===== config.mk =====
export PLATFORM = asap7
export DESIGN_NAME = polyeta_unpack_ctrl
export DESIGN_NICKNAME = d
export VERILOG_FILES = /design/src/rtl/polyeta_pkg.sv /design/src/rtl/polyeta_coeff_decode.sv /design/src/rtl/polyeta_unpack_ctrl.sv
export SDC_FILE = /design/constraint.sdc
export NUM_CORES = 1
export LEC_CHECK = 0
export BUFFER_PORTS_ARGS = -buffer_cell BUFx3_ASAP7_75t_R
export CORE_ASPECT_RATIO = 1.5
export CORE_MARGIN = 0.5
export CORE_UTILIZATION = 45
export CORNER = BC
export CTS_BUF_LIST = BUFx8_ASAP7_75t_R
export DETAILED_ROUTE_END_ITERATION = 10
export PLACE_DENSITY = 0.7
export SLEW_MARGIN = 20
export SYNTH_ARGS = -nofsm -noshare
export SYNTH_HDL_FRONTEND = slang
export SYNTH_HIERARCHICAL = 1
export SYNTH_MINIMUM_KEEP_SIZE = 0
export SYNTH_SLANG_ARGS = --single-unit

===== constraint.sdc =====
# times in ps, capacitances in fF
create_clock -name clk -period 510 [get_ports clk]
set_clock_uncertainty 15 [all_clocks]
set_input_delay 51 -clock clk [delete_from_list [all_inputs] [get_ports clk]]
set_output_delay 51 -clock clk [all_outputs]
set_load 1 [all_outputs]

===== src/rtl/polyeta_pkg.sv =====
// Shared constants and controller state type for the polyeta unpack datapath.
package polyeta_pkg;
  localparam int N               = 256;
  localparam int ETA             = 4;
  localparam int COEFFS_PER_WORD = 8;

  typedef enum logic [1:0] {
    IDLE,
    FETCH,
    EMIT,
    FIN
  } ctrlState_e;
endpackage


===== src/rtl/polyeta_coeff_decode.sv =====
// Combinational nibble decoder: coeff = ETA - t as 32-bit signed, plus a flag for t > 2*ETA.
module polyeta_coeff_decode
  import polyeta_pkg::*;
#(
  parameter int ETA = polyeta_pkg::ETA
) (
  input  logic        [3:0]  nibble_i,
  output logic signed [31:0] coeff_o,
  output logic               rangeErr_o
);

  localparam logic signed [31:0] ETA_S   = 32'(ETA);
  localparam logic        [31:0] LIMIT_U = 32'(2 * ETA);

  logic [31:0] nibbleWide;

  assign nibbleWide = {28'd0, nibble_i};
  assign coeff_o    = ETA_S - $signed(nibbleWide);
  assign rangeErr_o = (nibbleWide > LIMIT_U);

endmodule


===== src/rtl/polyeta_unpack_ctrl.sv =====
// Unpacks 32-bit words of eight 4-bit nibbles into signed coefficients, 256 per polynomial.
// Optional sticky range check on t > 2*ETA is built only when POLYETA_RANGE_CHECK_EN is defined.
module polyeta_unpack_ctrl
  import polyeta_pkg::*;
#(
  parameter int ETA       = polyeta_pkg::ETA,
  parameter int MAX_POLYS = 8
) (
  input  logic               clk,
  input  logic               rst_n,
  input  logic               start,
  input  logic        [3:0]  num_polys,
  input  logic        [31:0] in_word,
  input  logic               in_valid,
  output logic               in_ready,
  output logic signed [31:0] out_coeff,
  output logic        [7:0]  out_addr,
  output logic        [2:0]  out_poly,
  output logic               out_valid,
  input  logic               out_ready,
  output logic               busy,
  output logic               done,
  output logic               err
);

  localparam logic [3:0] MAX_P     = 4'(MAX_POLYS);
  localparam logic [2:0] LAST_NIB  = 3'(COEFFS_PER_WORD - 1);
  localparam logic [7:0] LAST_ADDR = 8'(N - 1);

  ctrlState_e state_q, state_d;
  logic [3:0]  numPolys_q, numPolys_d;
  logic [31:0] word_q, word_d;
  logic [2:0]  nibIdx_q, nibIdx_d;
  logic [7:0]  addr_q, addr_d;
  logic [2:0]  poly_q, poly_d;

  logic               acceptStart;
  logic               lastPoly;
  logic [3:0]         curNibble;
  logic signed [31:0] decCoeff;
  logic               rangeErr;

  assign acceptStart = (state_q == IDLE) && start;
  assign lastPoly    = ({1'b0, poly_q} == (numPolys_q - 4'd1));
  assign curNibble   = word_q[{nibIdx_q, 2'b00} +: 4];

  polyeta_coeff_decode #(
    .ETA(ETA)
  ) uDecode (
    .nibble_i  (curNibble),
    .coeff_o   (decCoeff),
    .rangeErr_o(rangeErr)
  );

  always_comb begin
    state_d    = state_q;
    numPolys_d = numPolys_q;
    word_d     = word_q;
    nibIdx_d   = nibIdx_q;
    addr_d     = addr_q;
    poly_d     = poly_q;
    in_ready   = 1'b0;
    out_valid  = 1'b0;
    busy       = 1'b0;
    done       = 1'b0;

    unique case (state_q)
      IDLE: begin
        if (acceptStart) begin
          numPolys_d = (num_polys > MAX_P) ? MAX_P : num_polys;
          nibIdx_d   = '0;
          addr_d     = '0;
          poly_d     = '0;
          state_d    = (num_polys == 4'd0) ? FIN : FETCH;
        end
      end
      FETCH: begin
        in_ready = 1'b1;
        busy     = 1'b1;
        if (in_valid) begin
          word_d   = in_word;
          nibIdx_d = '0;
          state_d  = EMIT;
        end
      end
      EMIT: begin
        out_valid = 1'b1;
        busy      = 1'b1;
        if (out_ready) begin
          nibIdx_d = nibIdx_q + 3'd1;
          addr_d   = addr_q + 8'd1;
          // Word exhausted: fetch the next one unless this closed the final polynomial.
          if (nibIdx_q == LAST_NIB) begin
            state_d = FETCH;
            if (addr_q == LAST_ADDR) begin
              poly_d = poly_q + 3'd1;
              if (lastPoly) begin
                state_d = FIN;
              end
            end
          end
        end
      end
      FIN: begin
        done    = 1'b1;
        state_d = IDLE;
      end
      default: state_d = IDLE;
    endcase
  end

  always_ff @(posedge clk or negedge rst_n) begin
    if (!rst_n) begin
      state_q    <= IDLE;
      numPolys_q <= '0;
      word_q     <= '0;
      nibIdx_q   <= '0;
      addr_q     <= '0;
      poly_q     <= '0;
    end else begin
      state_q    <= state_d;
      numPolys_q <= numPolys_d;
      word_q     <= word_d;
      nibIdx_q   <= nibIdx_d;
      addr_q     <= addr_d;
      poly_q     <= poly_d;
    end
  end

  assign out_coeff = out_valid ? decCoeff : '0;
  assign out_addr  = addr_q;
  assign out_poly  = poly_q;

`ifdef POLYETA_RANGE_CHECK_EN
  logic err_q, err_d;

  always_comb begin
    err_d = err_q;
    if (acceptStart) begin
      err_d = 1'b0;
    end else if (out_valid && out_ready && rangeErr) begin
      err_d = 1'b1;
    end
  end

  always_ff @(posedge clk or negedge rst_n) begin
    if (!rst_n) begin
      err_q <= 1'b0;
    end else begin
      err_q <= err_d;
    end
  end

  assign err = err_q;
`else
  // Range flag is discarded when checking is compiled out.
  logic unusedRange;
  assign unusedRange = rangeErr;
  assign err         = 1'b0;
`endif

endmodule


===== asap7_excerpts/config.mk =====
# From asap7/config.mk (excerpt)
# A value set with ?= is a default, which the design's own settings replace.
export DONT_USE_CELLS          = *x1p*_ASAP7* *xp*_ASAP7*
export DONT_USE_CELLS          += SDF* ICG*
export PLACE_DENSITY ?= 0.60
export MIN_ROUTING_LAYER       ?= M2
export MIN_CLK_ROUTING_LAYER   ?= M4
export MAX_ROUTING_LAYER       ?= M7

===== asap7_excerpts/tech.lef =====
# From asap7/lef/asap7_tech_1x_201209.lef (excerpt)
LAYER M2
  TYPE ROUTING ;
  DIRECTION HORIZONTAL ;
  WIDTH 0.018 ;
  PITCH 0.045 0.036 ;
END M2
LAYER M3
  TYPE ROUTING ;
  DIRECTION VERTICAL ;
  PITCH 0.036 ;
  WIDTH 0.018 ;
END M3
LAYER M4
  TYPE ROUTING ;
  DIRECTION HORIZONTAL ;
  PITCH 0.048 ;
  WIDTH 0.024 ;
END M4
LAYER M5
  TYPE ROUTING ;
  DIRECTION VERTICAL ;
  PITCH 0.048 ;
  WIDTH 0.024 ;
END M5
LAYER M6
  TYPE ROUTING ;
  DIRECTION HORIZONTAL ;
  PITCH 0.064 ;
  WIDTH 0.032 ;
END M6
LAYER M7
  TYPE ROUTING ;
  DIRECTION VERTICAL ;
  PITCH 0.064 ;
  WIDTH 0.032 ;
  TYPE ROUTING ;
  DIRECTION VERTICAL ;
END M7
# From asap7/lef/asap7sc7p5t_28_R_1x_220121a.lef (excerpt)
SITE asap7sc7p5t
  CLASS CORE ;
  SIZE 0.054 BY 0.270 ;
END asap7sc7p5t

===== asap7_excerpts/setRC.tcl =====
# From asap7/setRC.tcl (excerpt)
# kohm/um and fF/um, for estimates until the routed wires are extracted.
set_layer_rc -layer M2 -resistance 4.62311E-02 -capacitance 1.84542E-01
set_layer_rc -layer M3 -resistance 3.63251E-02 -capacitance 1.53955E-01
set_layer_rc -layer M4 -resistance 2.03083E-02 -capacitance 1.89434E-01
set_layer_rc -layer M5 -resistance 1.93005E-02 -capacitance 1.71593E-01
set_layer_rc -layer M6 -resistance 1.18619E-02 -capacitance 1.76146E-01
set_layer_rc -layer M7 -resistance 1.25311E-02 -capacitance 1.47030E-01
set_wire_rc -signal -resistance 3.23151E-02 -capacitance 1.73323E-01
set_wire_rc -clock -resistance 5.13971E-02 -capacitance 1.44549E-01

===== asap7_excerpts/cells.lib =====
/* An excerpt, not the whole library; the values are those that the flow read. Cells: for some kinds
   of gate, the type with the most total area after synthesis. Some cells of the worst setup path
   after layout are included. Some of that path's arcs have their delay table, in full. All files
   have the units and conditions of the first. Other cells, attributes and tables are omitted. */
/* asap7/lib/NLDM/asap7sc7p5t_AO_RVT_FF_nldm_211120.lib.gz */
library (asap7sc7p5t_AO_RVT_FF_nldm_211120) {
  delay_model : table_lookup;
  capacitive_load_unit (1,ff);
  leakage_power_unit : "1pW";
  time_unit : "1ps";
  voltage_unit : "1V";
  input_threshold_pct_fall : 50;
  input_threshold_pct_rise : 50;
  nom_temperature : 0;
  nom_voltage : 0.77;
  output_threshold_pct_fall : 50;
  output_threshold_pct_rise : 50;
  slew_lower_threshold_pct_fall : 10;
  slew_lower_threshold_pct_rise : 10;
  slew_upper_threshold_pct_fall : 90;
  slew_upper_threshold_pct_rise : 90;
  operating_conditions (PVT_0P77V_0C) {
    process : 1;
    temperature : 0;
    voltage : 0.77;
  }
  cell (AO21x1_ASAP7_75t_R) {
    area : 0.08748;
    leakage_power () {
      value : 82.0151;
    }
    pin (Y) {
      direction : output;
      function : "(A1 * A2) + (B)";
    }
    pin (A1) {
      direction : input;
      capacitance : 0.620008;
    }
    pin (A2) {
      direction : input;
      capacitance : 0.634173;
    }
    pin (B) {
      direction : input;
      capacitance : 0.634463;
    }
  }
}
/* asap7/lib/NLDM/asap7sc7p5t_INVBUF_RVT_FF_nldm_220122.lib.gz */
library (asap7sc7p5t_INVBUF_RVT_FF_nldm_211120) {
  lu_table_template (delay_template_7x7_x1) {
    variable_1 : input_net_transition;
    variable_2 : total_output_net_capacitance;
  }
  cell (BUFx3_ASAP7_75t_R) {
    area : 0.08748;
    pin (Y) {
      direction : output;
      function : "A";
      timing () {
        related_pin : "A";
        timing_sense : positive_unate;
        timing_type : combinational;
        cell_fall (delay_template_7x7_x1) {
          index_1 ("5, 10, 20, 40, 80, 160, 320");
          index_2 ("1.44, 2.88, 5.76, 11.52, 23.04, 46.08, 92.16");
          values ( \
            "12.1753, 13.7857, 16.5021, 21.2998, 30.376, 48.2728, 83.9723", \
            "13.7892, 15.4008, 18.1104, 22.91, 31.9999, 49.9048, 85.5989", \
            "16.8735, 18.4813, 21.196, 26.0084, 35.091, 52.977, 88.6855", \
            "21.4569, 23.1935, 26.0286, 30.9357, 40.0614, 57.9568, 93.6266", \
            "27.9178, 29.7985, 32.795, 37.8172, 47.0131, 64.9496, 100.498", \
            "36.7644, 38.8452, 42.1467, 47.4446, 56.6964, 74.5096, 110.114", \
            "49.6091, 51.953, 55.6697, 61.3955, 71.0156, 88.8578, 124.479" \
          );
        }
      }
    }
    pin (A) {
      direction : input;
      capacitance : 0.693513;
    }
  }
}
/* asap7/lib/NLDM/asap7sc7p5t_SIMPLE_RVT_FF_nldm_211120.lib.gz */
library (asap7sc7p5t_SIMPLE_RVT_FF_nldm_250407) {
  lu_table_template (delay_template_7x7) {
    variable_1 : input_net_transition;
    variable_2 : total_output_net_capacitance;
  }
  cell (AND3x1_ASAP7_75t_R) {
    area : 0.08748;
    cell_leakage_power : 64.4823;
    leakage_power () {
      value : 64.4823;
    }
    pin (Y) {
      direction : output;
      function : "(A * B * C)";
      timing () {
        related_pin : "C";
        timing_sense : positive_unate;
        timing_type : combinational;
        cell_fall (delay_template_7x7) {
          index_1 ("5, 10, 20, 40, 80, 160, 320");
          index_2 ("0.72, 1.44, 2.88, 5.76, 11.52, 23.04, 46.08");
          values ( \
            "11.4215, 13.3751, 16.9057, 23.6723, 37.0274, 63.6743, 116.904", \
            "13.1027, 15.0537, 18.5917, 25.3606, 38.7264, 65.3638, 118.613", \
            "15.9746, 17.9579, 21.5274, 28.2997, 41.6746, 68.3109, 121.508", \
            "20.0091, 22.0642, 25.6933, 32.5355, 45.9396, 72.5796, 125.792", \
            "25.5281, 27.711, 31.4229, 38.2771, 51.6962, 78.3985, 131.616", \
            "33.1798, 35.5966, 39.5165, 46.4319, 59.8208, 86.5019, 139.816", \
            "44.1841, 46.9954, 51.2825, 58.402, 71.8316, 98.5371, 151.861" \
          );
        }
      }
    }
    pin (A) {
      direction : input;
      capacitance : 0.653322;
    }
    pin (B) {
      direction : input;
      capacitance : 0.612447;
    }
    pin (C) {
      direction : input;
      capacitance : 0.645417;
    }
  }
}
/* asap7/lib/NLDM/asap7sc7p5t_SEQ_RVT_FF_nldm_220123.lib */
library (asap7sc7p5t_SEQ_RVT_FF_nldm_220123) {
  lu_table_template (delay_template_7x7) {
    variable_1 : input_net_transition;
    variable_2 : total_output_net_capacitance;
  }
  cell (DFFASRHQNx1_ASAP7_75t_R) {
    area : 0.37908;
    leakage_power () {
      value : 190.671;
    }
    pin (QN) {
      direction : output;
      function : "IQN";
      timing () {
        related_pin : "CLK";
        timing_sense : non_unate;
        timing_type : rising_edge;
        cell_rise (delay_template_7x7) {
          index_1 ("5, 10, 20, 40, 80, 160, 320");
          index_2 ("0.72, 1.44, 2.88, 5.76, 11.52, 23.04, 46.08");
          values ( \
            "36.9439, 40.4758, 46.3054, 55.9834, 72.4464, 103.23, 163.707", \
            "38.459, 42.001, 47.8334, 57.5094, 74.0094, 104.727, 165.441", \
            "41.1668, 44.7092, 50.5411, 60.2201, 76.7139, 107.432, 168.159", \
            "45.1073, 48.6359, 54.4694, 64.1477, 80.6348, 111.372, 172.001", \
            "50.24, 53.786, 59.6159, 69.2883, 85.7843, 116.456, 177.253", \
            "56.9003, 60.432, 66.263, 75.9417, 92.3965, 123.158, 183.723", \
            "64.9872, 68.507, 74.3301, 83.9773, 100.474, 131.281, 191.669" \
          );
        }
      }
    }
    pin (CLK) {
      direction : input;
      capacitance : 0.503152;
    }
    pin (D) {
      direction : input;
      capacitance : 0.623429;
    }
    pin (RESETN) {
      direction : input;
      capacitance : 0.802909;
    }
    pin (SETN) {
      direction : input;
      capacitance : 1.16446;
    }
    ff (IQN,IQNN) {
      clear : "!SETN";
      clocked_on : "CLK";
      next_state : "!D";
      preset : "!RESETN";
    }
  }
}

# Word level (Yosys, flattened, before mapping)
# Cells that the tools add are included.
# Widths: inputs -> output; s select.
[op_classes]
addsub = 5
order_cmp = 1
n_eq_ne = 11
n_shift = 1
muxes = 25
reduce_logical = 12
[op_table]
columns = ["op", "count"]
rows = [
  ["$mux 32", 1],
  ["$shiftx 32x6->4", 1],
  ["$mux 3", 6],
  ["$mux 8", 2],
  ["$pmux 8 s2", 1],
  ["$mux 2", 7],
  ["$ne 2x2->1 const B", 5],
  ["$pmux 3 s3", 1],
  ["$add 8x1->8 const B", 1],
  ["$eq 8x8->1 const B", 1],
  ["$pmux 2 s4", 1],
  ["$reduce_and 4->1", 2],
  ["$add 3x1->3 const B", 2],
  ["$pmux 3 s2", 1],
  ["$reduce_and 5->1", 1],
  ["$sub 3x4->5 const A", 1],
  ["$eq 2x2->1 const B", 2],
  ["$eq 3x4->1", 1],
  ["$gt 4x4->1 const B", 1],
  ["$logic_not 4->1", 1],
  ["$mux 1", 4],
  ["$mux 4", 1],
  ["$reduce_and 2->1", 2],
  ["$sub 4x1->4 const B", 1],
  ["other kinds (8)", 8],
]
[word_totals]
register_bits = 52
inputBits = 41
out_inout_bits = 48

# Logic depth before layout (Yosys ltp)
[depth]
word_depth = 7
ltp_mapped = 9
mapped_depth_nobuf = 7

# By module
# Netlist, hierarchy kept.
[by_module_without_submodules]
columns = ["module", "instances", "cells_each", "area_per_inst_um2", "seq_area_each_um2"]
rows = [
  ["polyeta_unpack_ctrl", 1, 339, 44.804, 19.712],
  ["polyeta_coeff_decode", 1, 35, 2.931, 0.000],
]

# Worst setup path before layout
# Ideal clock, no wire load.
[synth_timing]
path_kind = "register -> output"
startpoint = "register nibIdx_q[1]"
endpoint = "output out_coeff[10]"
t_arrival_ps = 233.7
setup_slack_ps = 210.3
stages_incl_launch_ff = 9
n_path_buf = 1
path_cell_list = "DFFASRHQNx1 INVx1 OA211x2 OR3x1 OA21x2 OA21x2 OR2x2 BUFx2 AND3x1"
[synth_via]
elab_chain_len = 3
[synth_rtl]
columns = ["item", "line", "source"]
rows = [
  ["start: declaration", "polyeta_unpack_ctrl.sv:33", "logic [2:0] nibIdx_q, nibIdx_d;"],
  ["start signal: assignment", "polyeta_unpack_ctrl.sv:124", "nibIdx_q <= nibIdx_d;"],
  ["$shiftx 32x6->4", "polyeta_unpack_ctrl.sv:45", "assign curNibble = word_q[{nibIdx_q, 2'b00} +: 4];"],
  ["net curNibble[0]", "polyeta_unpack_ctrl.sv:39", "logic [3:0] curNibble;"],
  ["$sub 3x4->5", "polyeta_coeff_decode.sv:18", "assign coeff_o = ETA_S - $signed(nibbleWide);"],
  ["net decCoeff[4]", "polyeta_unpack_ctrl.sv:40", "logic signed [31:0] decCoeff;"],
  ["$mux 32", "polyeta_unpack_ctrl.sv:130", "assign out_coeff = out_valid ? decCoeff : '0;"],
  ["end: declaration", "polyeta_unpack_ctrl.sv:16", "output logic signed [31:0] out_coeff,"],
]
# The timed path passes the listed nets, and every way through them passes these cells.

# Worst setup path after layout
[layout_timing]
startpoint = "register nibIdx_q[0]"
endpoint = "output out_coeff[23]"
# Same word-level chain as after synthesis.

# Use of the excerpt's cells after synthesis
[synth_cell_usage]
columns = ["cell", "count", "total_area_um2"]
rows = [
  ["DFFASRHQNx1", 52, 19.712],
  ["AO21x1", 47, 4.112],
  ["AND3x1", 45, 3.937],
  ["BUFx3", 4, 0.350],
  ["types not in the excerpt (28)", 226, 19.625],
  ["all cells", 374, 47.735],
]

# Worst setup path after layout, arc by arc
# Loads are pin plus wire capacitance. Wire resistance can move a delay away from a plain table lookup.
[layout_launch]
path_kind = "register -> output"
launch_clock_arrival_ps = 36.9
[layout_path_arcs]
columns = ["cell", "arc", "edge_in_out", "wire_delay_in_ps", "in_slew_ps", "output_load_fF", "cell_delay_ps"]
rows = [
  ["DFFASRHQNx1", "CLK->QN", "rise->rise", 0.0, 15.2, 17.89, 90.4],
  ["INVx1", "A->Y", "rise->fall", 2.8, 119.8, 4.13, 32.9],
  ["OA211x2", "C->Y", "fall->fall", 0.2, 46.1, 0.74, 39.4],
  ["AO21x1", "B->Y", "fall->fall", 0.1, 9.8, 0.73, 16.1],
  ["OA21x2", "A2->Y", "fall->fall", 0.1, 9.3, 3.13, 20.8],
  ["OA21x2", "A1->Y", "fall->fall", 0.1, 13.2, 2.39, 20.3],
  ["OR2x2", "B->Y", "fall->fall", 0.2, 10.7, 20.60, 40.0],
  ["AND3x1", "C->Y", "fall->fall", 4.7, 61.6, 0.86, 23.4],
  ["BUFx3", "A->Y", "fall->fall", 0.1, 8.4, 1.17, 13.0],
]
[layout_path_end]
t_arrival_ps = 341.5
t_required_ps = 444.0
setup_slack_ps = 102.5

==> run_results.csv <==
group,metric,value,unit
final_layout,antenna_cells,0,
global_route,grt.m2_usage,17.3,%
final_layout,drive_above_1_share,32.3,%
die,core,103,um^2
timing,rsz0062_at_grt,"no",
setup_path,r2r_cells,5,
die,dieHeight,13.6,um
die,start_util,46.1,%
global_route,busiest_layer,"M3",
die,dieArea,128,um^2
drt,finalWirelength,886,um
pwr,switching_share,38.1,%
min_path,min_path_cells,2,
pwr,clockPowerShare,8.4,%
pwr,p_int,0.767,mW
timing,setup_ws,103,ps
timing,slew_violations,0,
timing,min_period,407,ps
setup_path,slowest_delay,90,ps
clock_network,cts.htree.levels,2,
drt,vias,3355,
global_route,grt_max_degree,53,
flow_run,cap_violations,0,
clock_network,postCtsSetupBuffers,0,
setup_path,cp_common_cell,"OA21x2",
drt,drcViolationCount,0,
placed_design,gp_congestion,0.539,
global_route,m3_usage,20.0,%
timing,fin_crit_sh,79.9,%
final_layout,nets,511,
timing,setup_violations,0,
placed_design,port-buffer-count,87,
die,die_w,9.40,um
clock_network,clk_path_buf_depth,2,
setup_path,cp.arrival,341,ps
clock_network,clk_latency,38,ps
setup_path,crit_slowest_cell,"DFFASRHQNx1",
clock_network,cts_resized,0,
placed_design,place_inst,555,
drt,ant_nets,0,
pwr,p_comb_share,66.1,%
pwr,p_seq_share,25.5,%
timing,hold_viol,0,
synth,synthCells,373,
global_route,globalRoutem4Util,1.97,%
clock_network,clkTransAtPathRegs,17,ps
setup_path,critical_path_class,"reg -> out",
clock_network,clock-sinks,52,
synth,avgSynthCellArea,0.128,um^2
die,ioPinCount,89,
pwr,power.total,1.24,mW
min_path,hold_path.class,"in -> reg",
drt,dr_wl_m4,52,um
global_route,first_global_vias,3292,
timing,max_freq,2.45,GHz
synth,syn_area,47.6,um^2
setup_path,cp-end-kind,"output port",
final_layout,fin_cells,563,
clock_network,cts_tree,"done",
drt,drtPass1Iterations,2,
setup_path,start_kind,"flip-flop",
pwr,leakage,30.0,nW
drt,wl_m2,301,um
drt,wl_per_cell,1.57,um
global_route,grtUsageTotal,8.74,%
setup_path,crit_fanout,28,
drt,vias_per_cell,5.96,
pwr,p_per_area,21400,mW/mm^2
clock_network,numCtsBuffers,5,
setup_path,worstPathRequired,444,ps
timing,maxSlewHeadroom,41.3,%
placed_design,pre_cts_slack,147,ps
synth,synth.yosys.warnings,33,
placed_design,dp_hpwl,678,um
die,rows,46,
clock_network,cts-root-buf,"BUFx8",
timing,fin_setup_tns,0,ps
final_layout,syn_to_final_growth,21.8,%
global_route,grt_first_pass_wirelength,1430,um
pwr,ir_worst_vdd,4980,uV
pwr,p_sw,0.473,mW
global_route,overflow,0,
drt,wl_m3,497,um
setup_path,path_cells,"INVx1, OA211x2, AO21x1, OA21x2, OA21x2, OR2x2, AND3x1, BUFx3",
clock_network,ctsHoldBuffers,0,
setup_path,reg2reg_slack,243,ps
drt,detail_route.iter0.violations,53,
outcome,status,"finished, final reports clean",
timing,tightest_slew,188,ps
## final timing paths
kind | endpoint | start
worst max-delay path | out_coeff[23] | nibIdx_q[0]$_DFFE_PN0P_
worst min-delay path | word_q[23]$_DFFE_PN0P_ | in_word[23]
worst max register to register | out_poly[0]$_DFFE_PN0P_ | state_q[1]$_DFFE_PN0P_
worst min register to register | out_addr[6]$_DFFE_PN0P_ | out_addr[6]$_DFFE_PN0P_
max in group asynchronous | word_q[12]$_DFFE_PN0P_ | rst_n
min in group asynchronous | numPolys_q[0]$_DFFE_PN0P_ | rst_n
## flip-flops by register name, summed over array words and instances, names as in the netlist
name	flops
numPolys_q	4
nibIdx_q	3
out_addr	8
state_q	2
word_q	32
out_poly	3
## power by group through the flow
stage	combinational (mW)	clock, mW	sequential [mW]
floorplan	0.728	0	0.302
finish	0.819	0.104	0.316
global placement	0.813	0	0.320
detailed placement	0.822	0	0.320
global route	0.852	0.111	0.322
CTS	0.823	0.106	0.317
## worst max-delay path, delay by kind of cell, from the launching register on
family	cells	cell delay, ps
flip-flops	1	90
buffers and inverters	2	46
AND/OR/NAND/NOR	2	63
AO/OA/AOI/OAI	4	97
## through the flow
stage	hold WS, ps	utilization [%]	cell area (um^2)
floorplan	19.1	-	49.9
global placement	26.1	54.9	56.7
detailed placement	26.8	54.9	56.7
CTS	7.49	56.2	58.0
global route	5.15	56.2	58.0
finish	6.99	56.2	58.0
## area by class of cell
| cell class | instances | area, um^2 |
|---|---|---|
| multi-input cells | 232 | 22.5 |
| flip-flops and latches | 52 | 19.7 |
| repair buffers | 90 | 7.87 |
| fillers | 620 | 45.3 |
| tie cells | 53 | 2.32 |
| clock inverters | 3 | 0.481 |
| inverters | 36 | 1.59 |
| clock buffers | 5 | 0.875 |
| well taps | 92 | 2.68 |
## routing by layer
layer / part of all wire (%) / up-vias
M1: - / 1348
M4: 5.9 / 58
M3: 56 / 159
M2: 34 / 1790
M5: 3.8 / 0
M6: 0 / 0
M7: 0 / -
## layout by cell type, fill, tap and decap left out
cell	instances
OAI21x1	10
XOR2x2	1
DFFASRHQNx1	52
XNOR2x2	5
NOR3x1	1
INVx3	1
AO21x2	1
OR4x1	2
AND3x2	1
AND3x1	44
AO21x1	47
BUFx8	5
TIEHIx1	52
TIELOx1	1
XOR2x1	1
AO221x1	1
AOI22x1	1
AND2x2	7
OR3x1	8
NAND2x1	18
CKINVDCx6p67	1
BUFx3	90
OA211x2	15
INVx2	2
OR4x2	2
OR2x2	9
AOI21x1	6
INVx1	35
NAND2x2	1
NOR2x1	35
OA21x2	9
OR5x1	2
AND4x1	2
OR3x4	2
XNOR2x1	1
Note: power is estimated with default switching activity, not from simulation.
